==> src/rtl/wide_add_seq_pkg.sv <==
// Shared types for the word-serial wide adder: controller state encoding.
// Optional subtract mode is enabled by defining WIDE_ADD_SEQ_SUB_EN.
package wide_add_seq_pkg;

    localparam logic [1:0] ST_IDLE = 2'd0;
    localparam logic [1:0] ST_RUN  = 2'd1;
    localparam logic [1:0] ST_DONE = 2'd2;

    typedef enum logic [1:0] {
        IDLE = ST_IDLE,
        RUN  = ST_RUN,
        DONE = ST_DONE
    } state_t;

endpackage

==> src/rtl/wide_add_seq_if.sv <==
// Request/result bus of the wide adder. Both sides are valid/ready: a transfer
// happens on a rising edge where valid && ready; the source holds its payload until then.
interface wide_add_seq_if #(parameter int W = 16);

    logic         in_valid;
    logic         in_ready;
    logic [W-1:0] in_a;
    logic [W-1:0] in_b;
    logic         in_cin;
`ifdef WIDE_ADD_SEQ_SUB_EN
    logic         in_sub;
`endif
    logic         out_valid;
    logic         out_ready;
    logic [W-1:0] out_sum;
    logic         out_cout;
    logic         busy;

`ifdef WIDE_ADD_SEQ_SUB_EN
    modport master (
        output in_valid, in_a, in_b, in_cin, in_sub, out_ready,
        input  in_ready, out_valid, out_sum, out_cout, busy
    );
    modport slave (
        input  in_valid, in_a, in_b, in_cin, in_sub, out_ready,
        output in_ready, out_valid, out_sum, out_cout, busy
    );
`else
    modport master (
        output in_valid, in_a, in_b, in_cin, out_ready,
        input  in_ready, out_valid, out_sum, out_cout, busy
    );
    modport slave (
        input  in_valid, in_a, in_b, in_cin, out_ready,
        output in_ready, out_valid, out_sum, out_cout, busy
    );
`endif

endinterface

==> src/rtl/wide_add_seq_adder_slice.sv <==
// Combinational N-bit ripple-carry adder slice with carry in and carry out.
module adder_slice #(
    parameter int N = 4
) (
    input  logic [N-1:0] a_i,
    input  logic [N-1:0] b_i,
    input  logic         cin_i,
    output logic [N-1:0] sum_o,
    output logic         cout_o
);

    logic c;

    // Carry kept as a block-local variable so the chain is not a self-feeding vector.
    always_comb begin
        c = cin_i;
        sum_o = '0;
        for (int i = 0; i < N; i++) begin
            sum_o[i] = a_i[i] ^ b_i[i] ^ c;
            c        = (a_i[i] & b_i[i]) | (c & (a_i[i] ^ b_i[i]));
        end
        cout_o = c;
    end

endmodule

==> src/rtl/wide_add_seq.sv <==
// Word-serial wide adder: one shared N-bit slice walks WORDS chunks, low chunk first.
// Defining WIDE_ADD_SEQ_SUB_EN adds in_sub for a - b (carry-out = no borrow).
module wide_add_seq
    import wide_add_seq_pkg::*;
#(
    parameter int N     = 4,
    parameter int WORDS = 4
) (
    input  logic           clk,
    input  logic           reset,
    wide_add_seq_if.slave  bus,
    output state_t         dbg_state_o
);

    localparam int W    = N * WORDS;
    localparam int IDXW = (WORDS > 1) ? $clog2(WORDS) : 1;
    localparam logic [IDXW-1:0] LAST_IDX = IDXW'(WORDS - 1);

    state_t          state_q, state_d;
    logic [IDXW-1:0] idx_q, idx_d;
    logic [W-1:0]    a_q, a_d;
    logic [W-1:0]    b_q, b_d;
    logic [W-1:0]    res_q, res_d;
    logic [W-1:0]    sum_q, sum_d;
    logic            carry_q, carry_d;
    logic            cout_q, cout_d;

    logic [N-1:0]    slice_a, slice_b, slice_sum;
    logic            slice_cout;

`ifdef WIDE_ADD_SEQ_SUB_EN
    logic            sub_q, sub_d;
`endif

    always_comb begin
        slice_a = N'(a_q >> (int'(idx_q) * N));
        slice_b = N'(b_q >> (int'(idx_q) * N));
`ifdef WIDE_ADD_SEQ_SUB_EN
        if (sub_q) slice_b = ~slice_b;
`endif
    end

    adder_slice #(.N(N)) u_slice (
        .a_i    (slice_a),
        .b_i    (slice_b),
        .cin_i  (carry_q),
        .sum_o  (slice_sum),
        .cout_o (slice_cout)
    );

    always_comb begin
        state_d = state_q;
        idx_d   = idx_q;
        a_d     = a_q;
        b_d     = b_q;
        res_d   = res_q;
        sum_d   = sum_q;
        carry_d = carry_q;
        cout_d  = cout_q;
`ifdef WIDE_ADD_SEQ_SUB_EN
        sub_d   = sub_q;
`endif
        case (state_q)
            IDLE: begin
                if (bus.in_valid) begin
                    a_d     = bus.in_a;
                    b_d     = bus.in_b;
                    idx_d   = '0;
                    carry_d = bus.in_cin;
`ifdef WIDE_ADD_SEQ_SUB_EN
                    sub_d   = bus.in_sub;
                    if (bus.in_sub) carry_d = 1'b1;
`endif
                    state_d = RUN;
                end
            end
            RUN: begin
                // Partial result stays in res_q so out_sum only moves when a full sum is ready.
                res_d[int'(idx_q) * N +: N] = slice_sum;
                carry_d = slice_cout;
                if (idx_q == LAST_IDX) begin
                    idx_d   = '0;
                    sum_d   = res_d;
                    cout_d  = slice_cout;
                    state_d = DONE;
                end else begin
                    idx_d = idx_q + 1'b1;
                end
            end
            DONE: begin
                if (bus.out_ready) state_d = IDLE;
            end
            default: state_d = IDLE;
        endcase
    end

    always_ff @(posedge clk or posedge reset) begin
        if (reset) begin
            state_q <= IDLE;
            idx_q   <= '0;
            a_q     <= '0;
            b_q     <= '0;
            res_q   <= '0;
            sum_q   <= '0;
            carry_q <= 1'b0;
            cout_q  <= 1'b0;
`ifdef WIDE_ADD_SEQ_SUB_EN
            sub_q   <= 1'b0;
`endif
        end else begin
            state_q <= state_d;
            idx_q   <= idx_d;
            a_q     <= a_d;
            b_q     <= b_d;
            res_q   <= res_d;
            sum_q   <= sum_d;
            carry_q <= carry_d;
            cout_q  <= cout_d;
`ifdef WIDE_ADD_SEQ_SUB_EN
            sub_q   <= sub_d;
`endif
        end
    end

    assign bus.in_ready  = (state_q == IDLE);
    assign bus.out_valid = (state_q == DONE);
    assign bus.busy      = (state_q != IDLE);
    assign bus.out_sum   = sum_q;
    assign bus.out_cout  = cout_q;
    assign dbg_state_o   = state_q;

endmodule

==> src/flat_wrapper.sv <==
// flat-port wrapper written by rule: the top's interface ports become plain ports
module wide_add_seq_flat import wide_add_seq_pkg::*;
#(
    parameter int N     = 4,
    parameter int WORDS = 4
)
  (clk, reset, dbg_state_o, bus_in_valid, bus_in_a, bus_in_b, bus_in_cin, bus_out_ready, bus_in_ready, bus_out_valid, bus_out_sum, bus_out_cout, bus_busy);
  wide_add_seq_if #(.W(16)) bus_i ();
  input  logic clk;
  input  logic reset;
  output state_t dbg_state_o;
  input wire logic [$bits(bus_i.in_valid)-1:0] bus_in_valid;
  input wire logic [$bits(bus_i.in_a)-1:0] bus_in_a;
  input wire logic [$bits(bus_i.in_b)-1:0] bus_in_b;
  input wire logic [$bits(bus_i.in_cin)-1:0] bus_in_cin;
  input wire logic [$bits(bus_i.out_ready)-1:0] bus_out_ready;
  output wire logic [$bits(bus_i.in_ready)-1:0] bus_in_ready;
  output wire logic [$bits(bus_i.out_valid)-1:0] bus_out_valid;
  output wire logic [$bits(bus_i.out_sum)-1:0] bus_out_sum;
  output wire logic [$bits(bus_i.out_cout)-1:0] bus_out_cout;
  output wire logic [$bits(bus_i.busy)-1:0] bus_busy;
  assign bus_i.in_valid = bus_in_valid;
  assign bus_i.in_a = bus_in_a;
  assign bus_i.in_b = bus_in_b;
  assign bus_i.in_cin = bus_in_cin;
  assign bus_i.out_ready = bus_out_ready;
  assign bus_in_ready = bus_i.in_ready;
  assign bus_out_valid = bus_i.out_valid;
  assign bus_out_sum = bus_i.out_sum;
  assign bus_out_cout = bus_i.out_cout;
  assign bus_busy = bus_i.busy;
  wide_add_seq #(.N(N), .WORDS(WORDS)) u_core (.clk(clk), .reset(reset), .bus(bus_i), .dbg_state_o(dbg_state_o));
endmodule
==> config.mk <==
export PLATFORM = ihp-sg13g2
export DESIGN_NAME = wide_add_seq_flat
export DESIGN_NICKNAME = d
export VERILOG_FILES = /design/src/rtl/wide_add_seq_pkg.sv /design/src/rtl/wide_add_seq_if.sv /design/src/rtl/wide_add_seq_adder_slice.sv /design/src/rtl/wide_add_seq.sv /design/src/flat_wrapper.sv
export SDC_FILE = /design/constraint.sdc
export NUM_CORES = 1
export LEC_CHECK = 0
export BUFFER_PORTS_ARGS = -buffer_cell sg13g2_buf_2
export CORE_MARGIN = 20
export CORE_UTILIZATION = 32
export DETAILED_ROUTE_END_ITERATION = 6
export GPL_TIMING_DRIVEN = 0
export PLACE_DENSITY = 0.57
export SYNTH_ARGS = -nofsm -noshare
export SYNTH_HDL_FRONTEND = slang
export SYNTH_SLANG_ARGS = --single-unit
==> constraint.sdc <==
create_clock -name clk -period 4.3 [get_ports clk]
set_clock_uncertainty 0.2 [all_clocks]
set_input_delay 0.86 -clock clk [delete_from_list [all_inputs] [get_ports clk]]
set_output_delay 0.86 -clock clk [all_outputs]
set_load 0.02 [all_outputs]
## After elaboration in Yosys (flattened, before gate mapping)

Cells that the tools add are included.
Widths: inputs -> output; s select.

| storage, ports and cells | value |
|---|---|
| output and inout bits | 22 |
| logic and storage cells | 57 |
| input bits | 37 |
| register bits | 70 |

| cells by class | value |
|---|---|
| bitwise gates (word level) | 20 |
| eq/ne operators | 6 |
| reduce and logical (&&, ||, !) cells | 7 |
| shift-type cells | 4 |
| multiplexer cells | 10 |
| add/sub/neg operators | 2 |

Operator list:

| kind | number |
|---|---|
| $neg 4->33 | 1 |
| $shift 4x33->16 const A | 1 |
| $shiftx 4x33->16 | 1 |
| $shr 16x4->4 | 2 |
| $bwmux 16 | 1 |
| $mux 2 | 5 |
| $and 1x1->1 | 8 |
| $xor 1x1->1 | 8 |
| $pmux 2 s3 | 1 |
| $reduce_and 2->1 | 3 |
| $eq 2x2->1 const B | 2 |
| $ne 2x2->1 const B | 2 |
| $or 1x1->1 | 4 |
| $pmux 2 s2 | 1 |
| $reduce_bool 2->1 | 2 |
| $reduce_and 3->1 | 1 |
| $add 2x1->2 const B | 1 |
| $eq 2x1->1 const B | 1 |
| $logic_not 2->1 | 1 |
| $ne 2x1->1 const B | 1 |
| $pmux 1 s2 | 1 |
| $mux 1 | 1 |

## Logic depth before layout (Yosys ltp)

Gate-level depths: netlist (run 1).

| logic depth | value |
|---|---|
| depth after elaboration | 11 |
| mapped depth | 8 |
| mapped depth without buffers | 6 |

## Cells and area by module

From an unflattened synthesis (run 1), not the netlist that was laid out.

| unflattened totals | value |
|---|---|
| cell total of the unflattened synthesis | 195 |
| area, all modules | 5,354.2 µm² |

By module, submodules not included:

| module | cells an instance | seq. area each (µm²) | area each (µm²) | instances |
|---|---|---|---|---|
| wide_add_seq | 173 | 3,233.3 | 5,114.7 | 1 |
| adder_slice | 22 | 0.0 | 239.5 | 1 |

## Worst setup path after synthesis (run 1)

Ideal clock, no wire load.

| timing | value |
|---|---|
| path kind | register to output |
| start | register u_core.state_q[0] (netlist: u_core.dbg_state_o[0]) |
| end | output port bus_busy |
| data required time | 3.240 ns |
| cell stages (with the launch flop) | 4 |
| arrival time | 0.678 ns |
| path buffers | 1 |
| path slack | 2.562 ns |
| path through | dfrbpq_1 -> buf_4 -> nor2_1 -> inv_1 |

| on the way | value |
|---|---|
| cells in the longest elaborated chain, start to end | 1 |

Ends and longest elaborated chain:

| element | line | RTL |
|---|---|---|
| start, declared | wide_add_seq.sv:19 | `state_t state_q, state_d;` |
| start signal, assigned | wide_add_seq.sv:111 | `state_q <= state_d;` |
| $reduce_bool 2->1 | wide_add_seq.sv:127 | `assign bus.busy = (state_q != IDLE);` |
| end, declared | flat_wrapper.sv:21 | `output wire logic [$bits(bus_i.busy)-1:0] bus_busy;` |

Every way passes these cells.

## Worst setup path after layout (run 1)

Same ends and word-level chain as after synthesis.

==> summary.md, run 1 <==
| Metric | Value |
|---|---|
| Nets@finish | `329` |
| Share of the cycle needed by the critical path after routing | `0.489` |
| Mean number of vias per cell | `~5.7` |
| Timing-limited maximum frequency | `~0.48 GHz` |
| Routed via count | `between 1500 and 2000` |
| Global-route wire length before repair | `about 14000 um` |
| Final sum of negative setup slack | `0 ns` |
| Synth area leader | `sg13g2_dfrbpq_1` |
| Average detailed-routed wire length per instance | `about 30 um` |
| Most common library cell in the layout ignoring fill and taps | `sg13g2_dfrbpq_1` |
| Endpoint arrival time on the critical path | `1.04 ns` |
| Overall overflow remaining after global route | `0` |
| Number of hold violations in the final report | `0` |
| Type of the tightest min-delay check | `reg -> reg` |
| Number of buffers and inverters on the critical path | `4` |
| Count of boundary I/O pins | `roughly 60` |
| Starting DRT DRC Count | `54` |
| Taps Inserted | `0` |
| Initial antenna violation count | `0` |
| Sequential fraction of the synthesis area | `0.612` |
| Max-cap violations | `0` |
| Placeable core region | `0.0160 sq mm` |
| Count of cell types in the netlist | `23` |
| Synth Net Count | `around 240` |
| Clk slew on worst S/H paths | `approximately 0.030 ns` |
| Vias in the first global route | `~2000` |
| Inserted Clock Buffers | `17` |
| Horizontal extent of the die | `168 um` |
| Levels on crit path | `5` |
| Worst setup path startpoint | `u_core.dbg_state_o[0]$_DFFE_PP0P_` |
| Final setup fails | `0` |
| Post-CTS Hold Fix Bufs | `0` |
| Final Slew Violations | `0` |
| Synth area leaders | `sg13g2_dfrbpq_1, sg13g2_mux2_1, sg13g2_mux4_1` |
| Crit path required time | `around 3.2 ns` |
| Deepest clock path buffer count | `2` |
| Cell family with the largest share of critical-path delay | `buffers and inverters` |
| Fraction of final layout cells with drive strength greater than 1 | `0.260` |
| Kind of start point of the critical path | `flip-flop` |
| Worst-path maximum fanout | `8` |
| Number of cells on the worst hold path | `2` |
| Critical Path, Cell by Cell | `buf_4 -> buf_1 -> nor2_1 -> inv_1 -> buf_2` |
| RSZ-0062 raised after global routing | `false` |
| Failing checks | `fanout limit` |
| Detailed Routing Iterations Pass 1 | `4` |
| Post-synthesis instance area | `about 0.0053 sq mm` |
| DRC Markers | `0` |
| Final estimated routing congestion in global placement | `between 0.5 and 0.6` |
| Min Clock Period, post-route | `2.10 ns` |
| Classification of the worst setup path | `reg -> out` |
| Count of yosys warnings during synthesis | `1` |
| DIE AREA | `~0.028 sq mm` |
| Synthesized area divided by synthesized cell count | `approximately 27 sq um` |
| HPWL after detailed placement | `about 7100 um` |
| Post-CTS Setup Repair Bufs | `0` |
| Total clock sinks | `66` |
| Largest net degree at the start of global routing | `17` |
| Number of rows in the core area | `33` |
| Combined global-route utilization of all metal layers | `0.0455` |
| Root Buffer Master | `sg13g2_buf_4` |
| Transition time at the pin with the least slew margin | `about 0.30 ns` |
| Start point of the worst hold path | `u_core.bus.out_cout$_DFFE_PP0P_` |
| Starting density of the core | `0.330` |
| Synthesized instance count | `roughly 200` |
| Combined area of the multi-input logic cells | `roughly 0.0019 sq mm` |
| Fraction of synthesized cell area taken by the top area cell type | `0.612` |
| Launching point of the worst reg2reg path | `u_core.idx_q[0]$_DFFE_PP0P_` |
| Result of the run | `finished with violations` |
| Clock tree from TritonCTS | `built` |
| Die extent in y | `between 150 and 200 um` |
| Max-fanout violation count | `1` |
| Most frequent cells in the layout | `sg13g2_dfrbpq_1, sg13g2_mux2_1, sg13g2_buf_2` |
| Antenna-violating nets left | `0` |
| Area Growth Syn to Fin | `21.2%` |
| Maximum level of the CTS H-tree | `4` |
| Cell depth of the worst flop-to-flop path | `9` |
| Routed wire length | `roughly 9100 um` |
| Slowest stage cell, crit path | `sg13g2_dfrbpq_1` |
| Layout fillers | `973` |
| Ant diodes | `0` |
| FF+latch area | `0.00323 sq mm` |
| Number of gates given a new drive strength after cts | `0` |
| Rel. slew slack | `0.881` |
| Category of the worst setup path capture point | `output port` |
| Clock network latency to the later pin of the worst-skew pair | `0.33 ns` |
| Flip-flop and latch count after synthesis | `66` |
| Largest stage delay on the critical path | `about 0.18 ns` |
| Number of I/O port buffers | `58` |
==> per-stage QoR <==
stage | area [sq um] | instances | hold WS [ns] | worst slack [ns] | util
after floorplan | 5280 | 198 | 0.0986 | 1.88 | -
after global placement | 5810 | 256 | 0.0761 | 1.41 | 0.363
after detailed placement | 5930 | 273 | 0.0784 | 2.27 | 0.371
after CTS | 6400 | 304 | 0.0879 | 2.17 | 0.400
after global routing | 6400 | 304 | 0.106 | 2.11 | 0.400
final | 6400 | 304 | 0.0833 | 2.20 | 0.400
==> cells by family (layout without fill, tap and decap cells) <==
group           Yosys count  in the layout  synth area share
compound gates           15             15            0.0299
buf+inv                  14            120            0.0296
mux                      68             68             0.264
flops                    66             66             0.612
xor+xnor                  8              8            0.0220
simple gates             27             27            0.0423
==> routing by layer <==
layer | wire length, um | global-route usage
Metal4 | 39 | 0
Metal3 | 4510 | 0.0812
Metal5 | 0 | 0
Metal2 | 4560 | 0.103
==> area by class of cell <==
class,count,share of cell area
Clock buffer,17,0.0613
Multi-Input combinational cell,118,0.296
Inverter,5,0.00425
Clock inverter,14,0.0119
Buffer,9,0.0201
Timing Repair Buffer,75,0.102
Sequential cell,66,0.505
==> synth_stat cells <==
library cell     count
sg13g2_a21o_1        3
sg13g2_a21oi_1       2
sg13g2_a221oi_1      1
sg13g2_a22oi_1       3
sg13g2_and2_1        2
sg13g2_buf_1         5
sg13g2_buf_16        1
sg13g2_buf_2         1
sg13g2_buf_4         1
sg13g2_buf_8         1
sg13g2_dfrbpq_1     66
sg13g2_inv_1         5
sg13g2_mux2_1       60
sg13g2_mux4_1        8
sg13g2_nand2_1       8
sg13g2_nand2b_1      2
sg13g2_nand3_1       1
sg13g2_nand3b_1      1
sg13g2_nor2_1        6
sg13g2_nor2b_1       5
sg13g2_o21ai_1       6
sg13g2_or2_1         2
sg13g2_xnor2_1       8
==> final timing paths <==
check                                                  endpoint  slack, ns
worst max-delay path                                   bus_busy       2.20
worst min-delay path            u_core.bus.out_cout$_DFFE_PP0P_       0.08
worst max register to register      u_core.res_q[3]$_DFFE_PP0P_       2.35
worst min register to register  u_core.bus.out_cout$_DFFE_PP0P_       0.08
max in group asynchronous             u_core.a_q[2]$_DFFE_PP0P_       2.63
min in group asynchronous             u_core.a_q[9]$_DFFE_PP0P_       0.70
==> sequential cells by signal, indices dropped and copies added (netlist names) <==
name / cells
u_core.a_q: 16
u_core.b_q: 16
u_core.bus.out_sum: 16
u_core.res_q: 12
u_core.dbg_state_o: 2
u_core.idx_q: 2
u_core.bus.out_cout: 1
u_core.carry_q: 1
==> worst register-to-register path: stages (launching register included) <==
cell and delay (ns):
sg13g2_dfrbpq_1 0.21, sg13g2_buf_16 0.10, sg13g2_buf_8 0.07, sg13g2_buf_1 0.25, sg13g2_mux4_1 0.27, sg13g2_o21ai_1 0.06, sg13g2_a21o_1 0.11, sg13g2_a22oi_1 0.15
sg13g2_xnor2_1 0.25, sg13g2_mux2_1 0.16
Power of run 1 is left out: the tool's default activity adds up to more than one toggle a clock period on the data nets, which glitch-free logic cannot reach.
==> run 2: changes to the inputs <==
--- a/config.mk
+++ b/config.mk
@@ -5,12 +5,13 @@
 export SDC_FILE = /design/constraint.sdc
 export NUM_CORES = 1
 export LEC_CHECK = 0
+export ABC_AREA = 1
 export BUFFER_PORTS_ARGS = -buffer_cell sg13g2_buf_2
 export CORE_MARGIN = 20
 export CORE_UTILIZATION = 32
 export DETAILED_ROUTE_END_ITERATION = 6
 export GPL_TIMING_DRIVEN = 0
-export PLACE_DENSITY = 0.57
+export PLACE_DENSITY = 0.56
 export SYNTH_ARGS = -nofsm -noshare
 export SYNTH_HDL_FRONTEND = slang
 export SYNTH_SLANG_ARGS = --single-unit
==> constraint.sdc (replaced) <==
create_clock -name clk -period 2.1 [get_ports clk]
set_clock_uncertainty 0.2 [all_clocks]
set_input_delay 0.42 -clock clk [delete_from_list [all_inputs] [get_ports clk]]
set_output_delay 0.42 -clock clk [all_outputs]
set_load 0.02 [all_outputs]
==> run 2 against run 1 <==
The flow still finishes with violations (fanout limit). Worst hold slack got worse by 0.015 ns. Count of clock-buffer cells in the layout unchanged. Routed wire length increased by 20%. Sequential share of layout area decreased by 3.0 points. Synthesized cell count increased by 56%. Global-route usage increased by 0.85 points. Via count increased by 39%. Utilization increased by 0.24 points. Non-clock buffer count increased by 22. Cell count increased by 42%. Largest cell class unchanged.
==> summary.md, run 2 <==
| Metric | Value |
|---|---|
| Min Clock Period, post-route | `approximately 1.9 ns` |
| Synth area leaders | `sg13g2_dfrbpq_1, sg13g2_mux2_1, sg13g2_a21oi_1` |
| Metal2 demand-to-capacity share in global routing | `0.128 (+0.0251)` |
| Total routed wire length on the Metal2 layer | `5670 um (+24%)` |
| Count of boundary I/O pins | `59 (unchanged)` |
| Kind of start point of the critical path | `flip-flop` |
| Synthesized instance count | `309 (+56%)` |
| Routed via count | `2410 (+39%)` |
| Ant diodes | `0 (unchanged)` |
| Deepest clock path buffer count | `2 (unchanged)` |
| Taps Inserted | `0 (unchanged)` |
| Failing checks | `fanout limit` |
| Largest net degree at the start of global routing | `17 (unchanged)` |
| Count of cell types in the netlist | `22 (-4.3%)` |
| Metal4 wire length | `156 um (+300%)` |
| Metal4 GRT Util | `0.00141 (+0.00141)` |
| Cell area after layout | `0.00680 sq mm (+6.4%)` |
| Placeable core region | `0.0169 sq mm (+5.7%)` |
| Total clock sinks | `66 (unchanged)` |
| Starting density of the core | `0.329 (-0.00127)` |
| Result of the run | `finished with violations` |
| Inserted Clock Buffers | `17 (unchanged)` |
| Timing-limited maximum frequency | `0.514 GHz` |
| Sequential fraction of the synthesis area | `0.581 (-0.0309)` |
| Metal3 track demand over resource in global routing | `0.0907 (+0.00954)` |
| Transition time at the pin with the least slew margin | `0.308 ns (+0.0101 ns)` |
| HPWL after detailed placement | `8620 um (+21%)` |
| Mean number of vias per cell | `5.59 (-2.1%)` |
| Endpoint arrival time on the critical path | `1.95 ns (+0.91 ns)` |
| Fraction of final layout cells with drive strength greater than 1 | `0.204 (-0.0557)` |
| Horizontal extent of the die | `172 um (+2.0%)` |
| Top cells by count, synth | `sg13g2_dfrbpq_1, sg13g2_nand2_1, sg13g2_a21oi_1, sg13g2_nor2_1, sg13g2_mux2_1` |
| Share of the cycle needed by the critical path after routing | `0.927` |
| Placed instance count | `392 (+44%)` |
| Global-route layer with the greatest usage | `Metal2` |
| Starting DRT DRC Count | `62 (+15%)` |
| Post-synthesis instance area | `0.00556 sq mm (+5.3%)` |
| Clock tree from TritonCTS | `built` |
| Most common library cell in the layout ignoring fill and taps | `sg13g2_dfrbpq_1` |
| Hold slack final | `0.0680 ns (-0.0154 ns)` |
| Layout fillers | `1073 (+10%)` |
| Synth Net Count | `346 (+47%)` |
| Initial antenna violation count | `0 (unchanged)` |
| Die extent in y | `172 um (+2.0%)` |
| Most used standard cell by instance count after synthesis | `sg13g2_dfrbpq_1` |
| Type of the tightest min-delay check | `in -> reg` |
| Antenna-violating nets left | `0 (unchanged)` |
| Number of cells in the finished layout apart from fillers | `431 (+42%)` |
| Synth area leader | `sg13g2_dfrbpq_1` |
| Count of yosys warnings during synthesis | `1 (unchanged)` |
| Final setup fails | `0 (unchanged)` |
| Clk slew on worst S/H paths | `0.03 ns (about the same)` |
| Vias in the first global route | `2755 (+38%)` |
| Most frequent cells in the layout | `sg13g2_dfrbpq_1, sg13g2_buf_2, sg13g2_buf_1` |
| Placed inst area | `0.00627 sq mm (+5.7%)` |
| DIE AREA | `0.0295 sq mm (+4.0%)` |
| Final estimated routing congestion in global placement | `0.503 (-2.2%)` |
| Post-CTS Hold Fix Bufs | `0 (unchanged)` |
| Number of hold violations in the final report | `0 (unchanged)` |
| Max-fanout violation count | `1 (unchanged)` |
| Root Buffer Master | `sg13g2_buf_4` |
| Combined global-route utilization of all metal layers | `0.0540 (+0.00850)` |
| Worst-path maximum fanout | `8 (unchanged)` |
| DRC Markers | `0 (unchanged)` |
| Routed wl Metal3 | `5100 um (+13%)` |
| Max-cap violations | `0 (unchanged)` |
| Nets@finish | `456 (+39%)` |
| Clock network latency to the later pin of the worst-skew pair | `0.33 ns (about the same)` |
| Classification of the worst setup path | `reg -> reg` |
| Main synth FF type | `sg13g2_dfrbpq_1` |
| Average detailed-routed wire length per instance | `25.4 um (-15%)` |
| Rel. slew slack | `0.877 (-0.00401)` |
| Category of the worst setup path capture point | `flip-flop` |
| Final Slew Violations | `0 (unchanged)` |
| Flip-flop and latch count after synthesis | `66 (unchanged)` |
| Fraction of synthesized cell area taken by the top area cell type | `0.581 (-0.0309)` |
| Number of I/O port buffers | `58 (unchanged)` |
| Global-route wire length before repair | `17300 um (+27%)` |
| Number of rows in the core area | `34 (+3.0%)` |
| Post-layout util | `0.403 (+0.00235)` |
| Maximum level of the CTS H-tree | `4 (unchanged)` |
| Routed wire length | `10900 um (+20%)` |
| Crit path required time | `2.10 ns (-1.14 ns)` |
| Overall overflow remaining after global route | `0 (unchanged)` |
| Area Growth Syn to Fin | `22.3%` |
| Synthesized area divided by synthesized cell count | `18.0 sq um (-33%)` |
| Detailed Routing Iterations Pass 1 | `4 (unchanged)` |
## run 2: changes by cell type after synthesis, sizes merged, moves of 8 or more
cell   previous run  this run
nor2b             5        13
mux4              8         0
nand3             1        15
o21ai             6        15
mux2             60        29
inv               5        24
nand2             8        40
nor2              6        34
a21oi             2        33
## run 2: area by class of cell
type,instances,area [sq um],area share
Sequential cell,66,3230,0.475
Timing Repair Buffer,91,771,0.113
Buffer,15,147,0.0216
Multi-Input combinational cell,204,2050,0.302
Clock inverter,14,76.2,0.0112
Clock buffer,17,392,0.0576
Inverter,24,131,0.0192
## run 2: critical path, cell delays in order, from the launching register on
cell             delay, ns
sg13g2_dfrbpq_1       0.26
sg13g2_buf_8          0.11
sg13g2_buf_1          0.16
sg13g2_nand2_2        0.11
sg13g2_o21ai_1        0.13
sg13g2_nor2_1         0.07
sg13g2_xnor2_1        0.14
sg13g2_o21ai_1        0.17
sg13g2_xor2_1         0.15
sg13g2_buf_2          0.12
sg13g2_a21oi_1        0.11
sg13g2_a21oi_1        0.09
## run 2: logic make-up (layout without fill, tap and decap cells)
| kind of cell | Yosys count | in the layout | share of synthesized area |
|---|---|---|---|
| and+or+nand+nor | 112 | 112 | 0.162 |
| DFF | 66 | 66 | 0.581 |
| AOI/OAI and AO/OA | 57 | 57 | 0.0962 |
| buffers and inverters | 39 | 161 | 0.0499 |
| muxes | 29 | 29 | 0.0946 |
| xor gates and xnor gates | 6 | 6 | 0.0157 |
## run 2: path summary, 6_finish.rpt
check	from	endpoint	slack, ns	cells past startpoint
worst max-delay path	u_core.idx_q[0]$_DFFE_PP0P_	u_core.res_q[2]$_DFFE_PP0P_	0.15	11
worst min-delay path	bus_in_a[13]	u_core.a_q[13]$_DFFE_PP0P_	0.07	3
worst max register to register	u_core.idx_q[0]$_DFFE_PP0P_	u_core.res_q[2]$_DFFE_PP0P_	0.15	11
worst min register to register	u_core.bus.out_sum[3]$_DFFE_PP0P_	u_core.bus.out_sum[3]$_DFFE_PP0P_	0.10	2
max in group asynchronous	reset	u_core.b_q[2]$_DFFE_PP0P_	0.89	5
min in group asynchronous	reset	u_core.idx_q[0]$_DFFE_PP0P_	0.40	4
## run 2: what timing repair did
item,4_1_cts,5_1_grt
endpoints found under the hold margin,0,0
gates resized for setup,0,2
setup buffers,0,8
endpoints found under the setup margin,0,13
## run 2: through the flow
step,worst slack (ns),TNS (ns)
finish,0.154,0
CTS,0.0249,0
floorplan,0.118,0
global placement,-0.393,-25.22
global route,-0.000998,-0.000998
detailed placement,0.0291,0
## run 2: routing by layer
metal	share of wire	up-vias
Metal1	-	1312
Metal2	0.52	1078
Metal3	0.47	20
Metal4	0.014	0
Metal5	0	-
Power of run 2 is left out for the same reason.
==> run 3: changes to the inputs <==
--- a/config.mk
+++ b/config.mk
@@ -10,7 +10,6 @@
 export CORE_MARGIN = 20
 export CORE_UTILIZATION = 32
 export DETAILED_ROUTE_END_ITERATION = 6
-export GPL_TIMING_DRIVEN = 0
 export PLACE_DENSITY = 0.56
 export SYNTH_ARGS = -nofsm -noshare
 export SYNTH_HDL_FRONTEND = slang
==> run 3 against run 2 <==
The flow still finishes with violations (fanout limit). Cell count decreased by 3.9%. Die area stayed put. Cell area is 2.3% lower. Flip-flop and latch count unchanged. Utilization shrank 0.92 points. Critical path depth down 1.
==> summary.md, run 3 (synthesized netlist as in run 2, its figures left out) <==
| Metric | Value |
|---|---|
| Result of the run | `finished with violations` |
| Failing checks | `fanout limit` |
| Number of cells in the finished layout apart from fillers | `414 (-3.9%)` |
| Metal3 track demand over resource in global routing | `0.0836 (-0.00709)` |
| Cell depth of the worst flop-to-flop path | `10 (-1)` |
| Slowest stage cell, crit path | `sg13g2_dfrbpq_1` |
| Largest stage delay on the critical path | `0.23 ns (-0.03 ns)` |
| Category of the worst setup path capture point | `flip-flop` |
| Total clock sinks | `66 (unchanged)` |
| Initial antenna violation count | `0 (unchanged)` |
| Clk slew on worst S/H paths | `0.03 ns (about the same)` |
| Number of rows in the core area | `34 (unchanged)` |
| Most frequent cells in the layout | `sg13g2_dfrbpq_1, sg13g2_buf_2, sg13g2_nand2_1, sg13g2_inv_1, sg13g2_a21oi_1` |
| Antenna-violating nets left | `0 (unchanged)` |
| Largest net degree at the start of global routing | `17 (unchanged)` |
| Horizontal extent of the die | `172 um (unchanged)` |
| DIE AREA | `0.0295 sq mm (unchanged)` |
| Worst path setup slack after routing | `0.277 ns (+0.123 ns)` |
| Hold slack final | `0.0728 ns (+0.00487 ns)` |
| Critical Path, Cell by Cell | `inv_1 -> nor2_2 -> nand2_1 -> o21ai_1 -> nor2_1 -> xnor2_1 -> o21ai_1 -> xor2_1 -> a21oi_1 -> a21oi_1` |
| Rel. slew slack | `0.856 (-0.0216)` |
| Routed wire length | `10500 um (-3.9%)` |
| Final Slew Violations | `0 (unchanged)` |
| Detailed Routing Iterations Pass 1 | `4 (unchanged)` |
| Vias in the first global route | `2550 (-7.4%)` |
| Average detailed-routed wire length per instance | `25.4 um (about the same)` |
| Endpoint arrival time on the critical path | `1.83 ns (-0.12 ns)` |
| RSZ-0062 raised after global routing | `false` |
| Metal4 wire length | `139 um (-11%)` |
| Layout fillers | `1071 (-0.19%)` |
| Type of the tightest min-delay check | `in -> reg` |
| Max-cap violations | `0 (unchanged)` |
| Fraction of final layout cells with drive strength greater than 1 | `0.203 (-0.00128)` |
| Max-fanout violation count | `1 (unchanged)` |
| Number of buffers and inverters on the critical path | `1 (-2)` |
| Cell family with the largest share of critical-path delay | `compound AO/OA/AOI/OAI gates` |
| Count of boundary I/O pins | `59 (unchanged)` |
| Inserted Clock Buffers | `17 (unchanged)` |
| Post-CTS Setup Repair Bufs | `0 (unchanged)` |
| Starting DRT DRC Count | `72 (+16%)` |
| Root Buffer Master | `sg13g2_buf_4` |
| Metal2 demand-to-capacity share in global routing | `0.129 (+0.00125)` |
| Die extent in y | `172 um (unchanged)` |
| Taps Inserted | `0 (unchanged)` |
| Number of gates given a new drive strength after cts | `0 (unchanged)` |
| Maximum level of the CTS H-tree | `4 (unchanged)` |
| Most common library cell in the layout ignoring fill and taps | `sg13g2_dfrbpq_1` |
| Combined global-route utilization of all metal layers | `0.0520 (-0.00205)` |
| Timing-limited maximum frequency | `0.549 GHz (+6.8%)` |
| Placed instance count | `383 (-2.3%)` |
| Min Clock Period, post-route | `1.82 ns (-0.123 ns)` |
| Mean number of vias per cell | `5.62 (+0.43%)` |
| Kind of start point of the critical path | `flip-flop` |
| Pre-CTS setup slack | `0.264 ns (+0.235 ns)` |
| Post-CTS Hold Fix Bufs | `0 (unchanged)` |
| Final sum of negative setup slack | `0 ns (unchanged)` |
| Routed wl Metal3 | `4770 um (-6.6%)` |
| Share of the cycle needed by the critical path after routing | `0.868 (-0.0588)` |
| DRC Markers | `0 (unchanged)` |
| Number of hold violations in the final report | `0 (unchanged)` |
| Total routed wire length on the Metal2 layer | `5600 um (-1.3%)` |
| HPWL after detailed placement | `8280 um (-3.9%)` |
| Worst-path maximum fanout | `8 (unchanged)` |
| Clock tree from TritonCTS | `built` |
| Nets@finish | `439 (-3.7%)` |
| Number of I/O port buffers | `58 (unchanged)` |
| Area Growth Syn to Fin | `19.5%` |
| Starting density of the core | `0.329 (unchanged)` |
| Metal4 GRT Util | `0 (-0.00141)` |
| Clock network latency to the later pin of the worst-skew pair | `0.33 ns (about the same)` |
| Final estimated routing congestion in global placement | `0.504 (+0.16%)` |
| Number of cells on the worst hold path | `3 (unchanged)` |
| Placeable core region | `0.0169 sq mm (unchanged)` |
| Final setup fails | `0 (unchanged)` |
| Global-route wire length before repair | `16400 um (-5.1%)` |
| Levels on crit path | `10 (-1)` |
| Routed via count | `2325 (-3.5%)` |
| Ant diodes | `0 (unchanged)` |
| Transition time at the pin with the least slew margin | `0.362 ns (+0.0541 ns)` |
| Global-route layer with the greatest usage | `Metal2` |
| Deepest clock path buffer count | `2 (unchanged)` |
| Overall overflow remaining after global route | `0 (unchanged)` |
| Classification of the worst setup path | `reg -> reg` |
| Crit path required time | `2.11 ns (about the same)` |
run 3: final timing paths:
path,start,to,slack [ns]
worst max-delay path,u_core.idx_q[1]$_DFFE_PP0P_,u_core.res_q[2]$_DFFE_PP0P_,0.28
worst min-delay path,bus_in_b[5],u_core.b_q[5]$_DFFE_PP0P_,0.07
worst max register to register,u_core.idx_q[1]$_DFFE_PP0P_,u_core.res_q[2]$_DFFE_PP0P_,0.28
worst min register to register,u_core.bus.out_sum[11]$_DFFE_PP0P_,u_core.bus.out_sum[11]$_DFFE_PP0P_,0.10
max in group asynchronous,reset,u_core.b_q[14]$_DFFE_PP0P_,1.00
min in group asynchronous,reset,u_core.bus.out_sum[5]$_DFFE_PP0P_,0.26
run 3: metrics by stage:
stage	cell area [sq um]	utilization
global placement	6180	0.366
CTS	6650	0.393
detailed placement	6180	0.366
global route	6650	0.393
finish	6650	0.393
floorplan	5560	-
run 3: routing by layer:
layer,share of wire,vias to the layer above
Metal2,0.53,1032
Metal1,-,1277
Metal4,0.013,0
Metal5,0,-
Metal3,0.45,16
run 3: layout make-up:
type,count,area [sq um],share of cell area
Inverter,24,131,0.0197
Clock buffer,17,392,0.0590
Multi-Input combinational cell,204,2050,0.308
Clock inverter,14,76.2,0.0115
Timing Repair Buffer,89,766,0.115
Sequential cell,66,3230,0.486
run 3: worst reg2reg max path, delay by kind of cell, from the launching register on:
family | cells | stage delay [ns]
AOI/OAI and AO/OA | 4 | 0.46
xor gates and xnor gates | 2 | 0.34
buffers and inverters | 1 | 0.12
DFF | 1 | 0.23
and+or+nand+nor | 3 | 0.36
Power of run 3 is left out for the same reason.
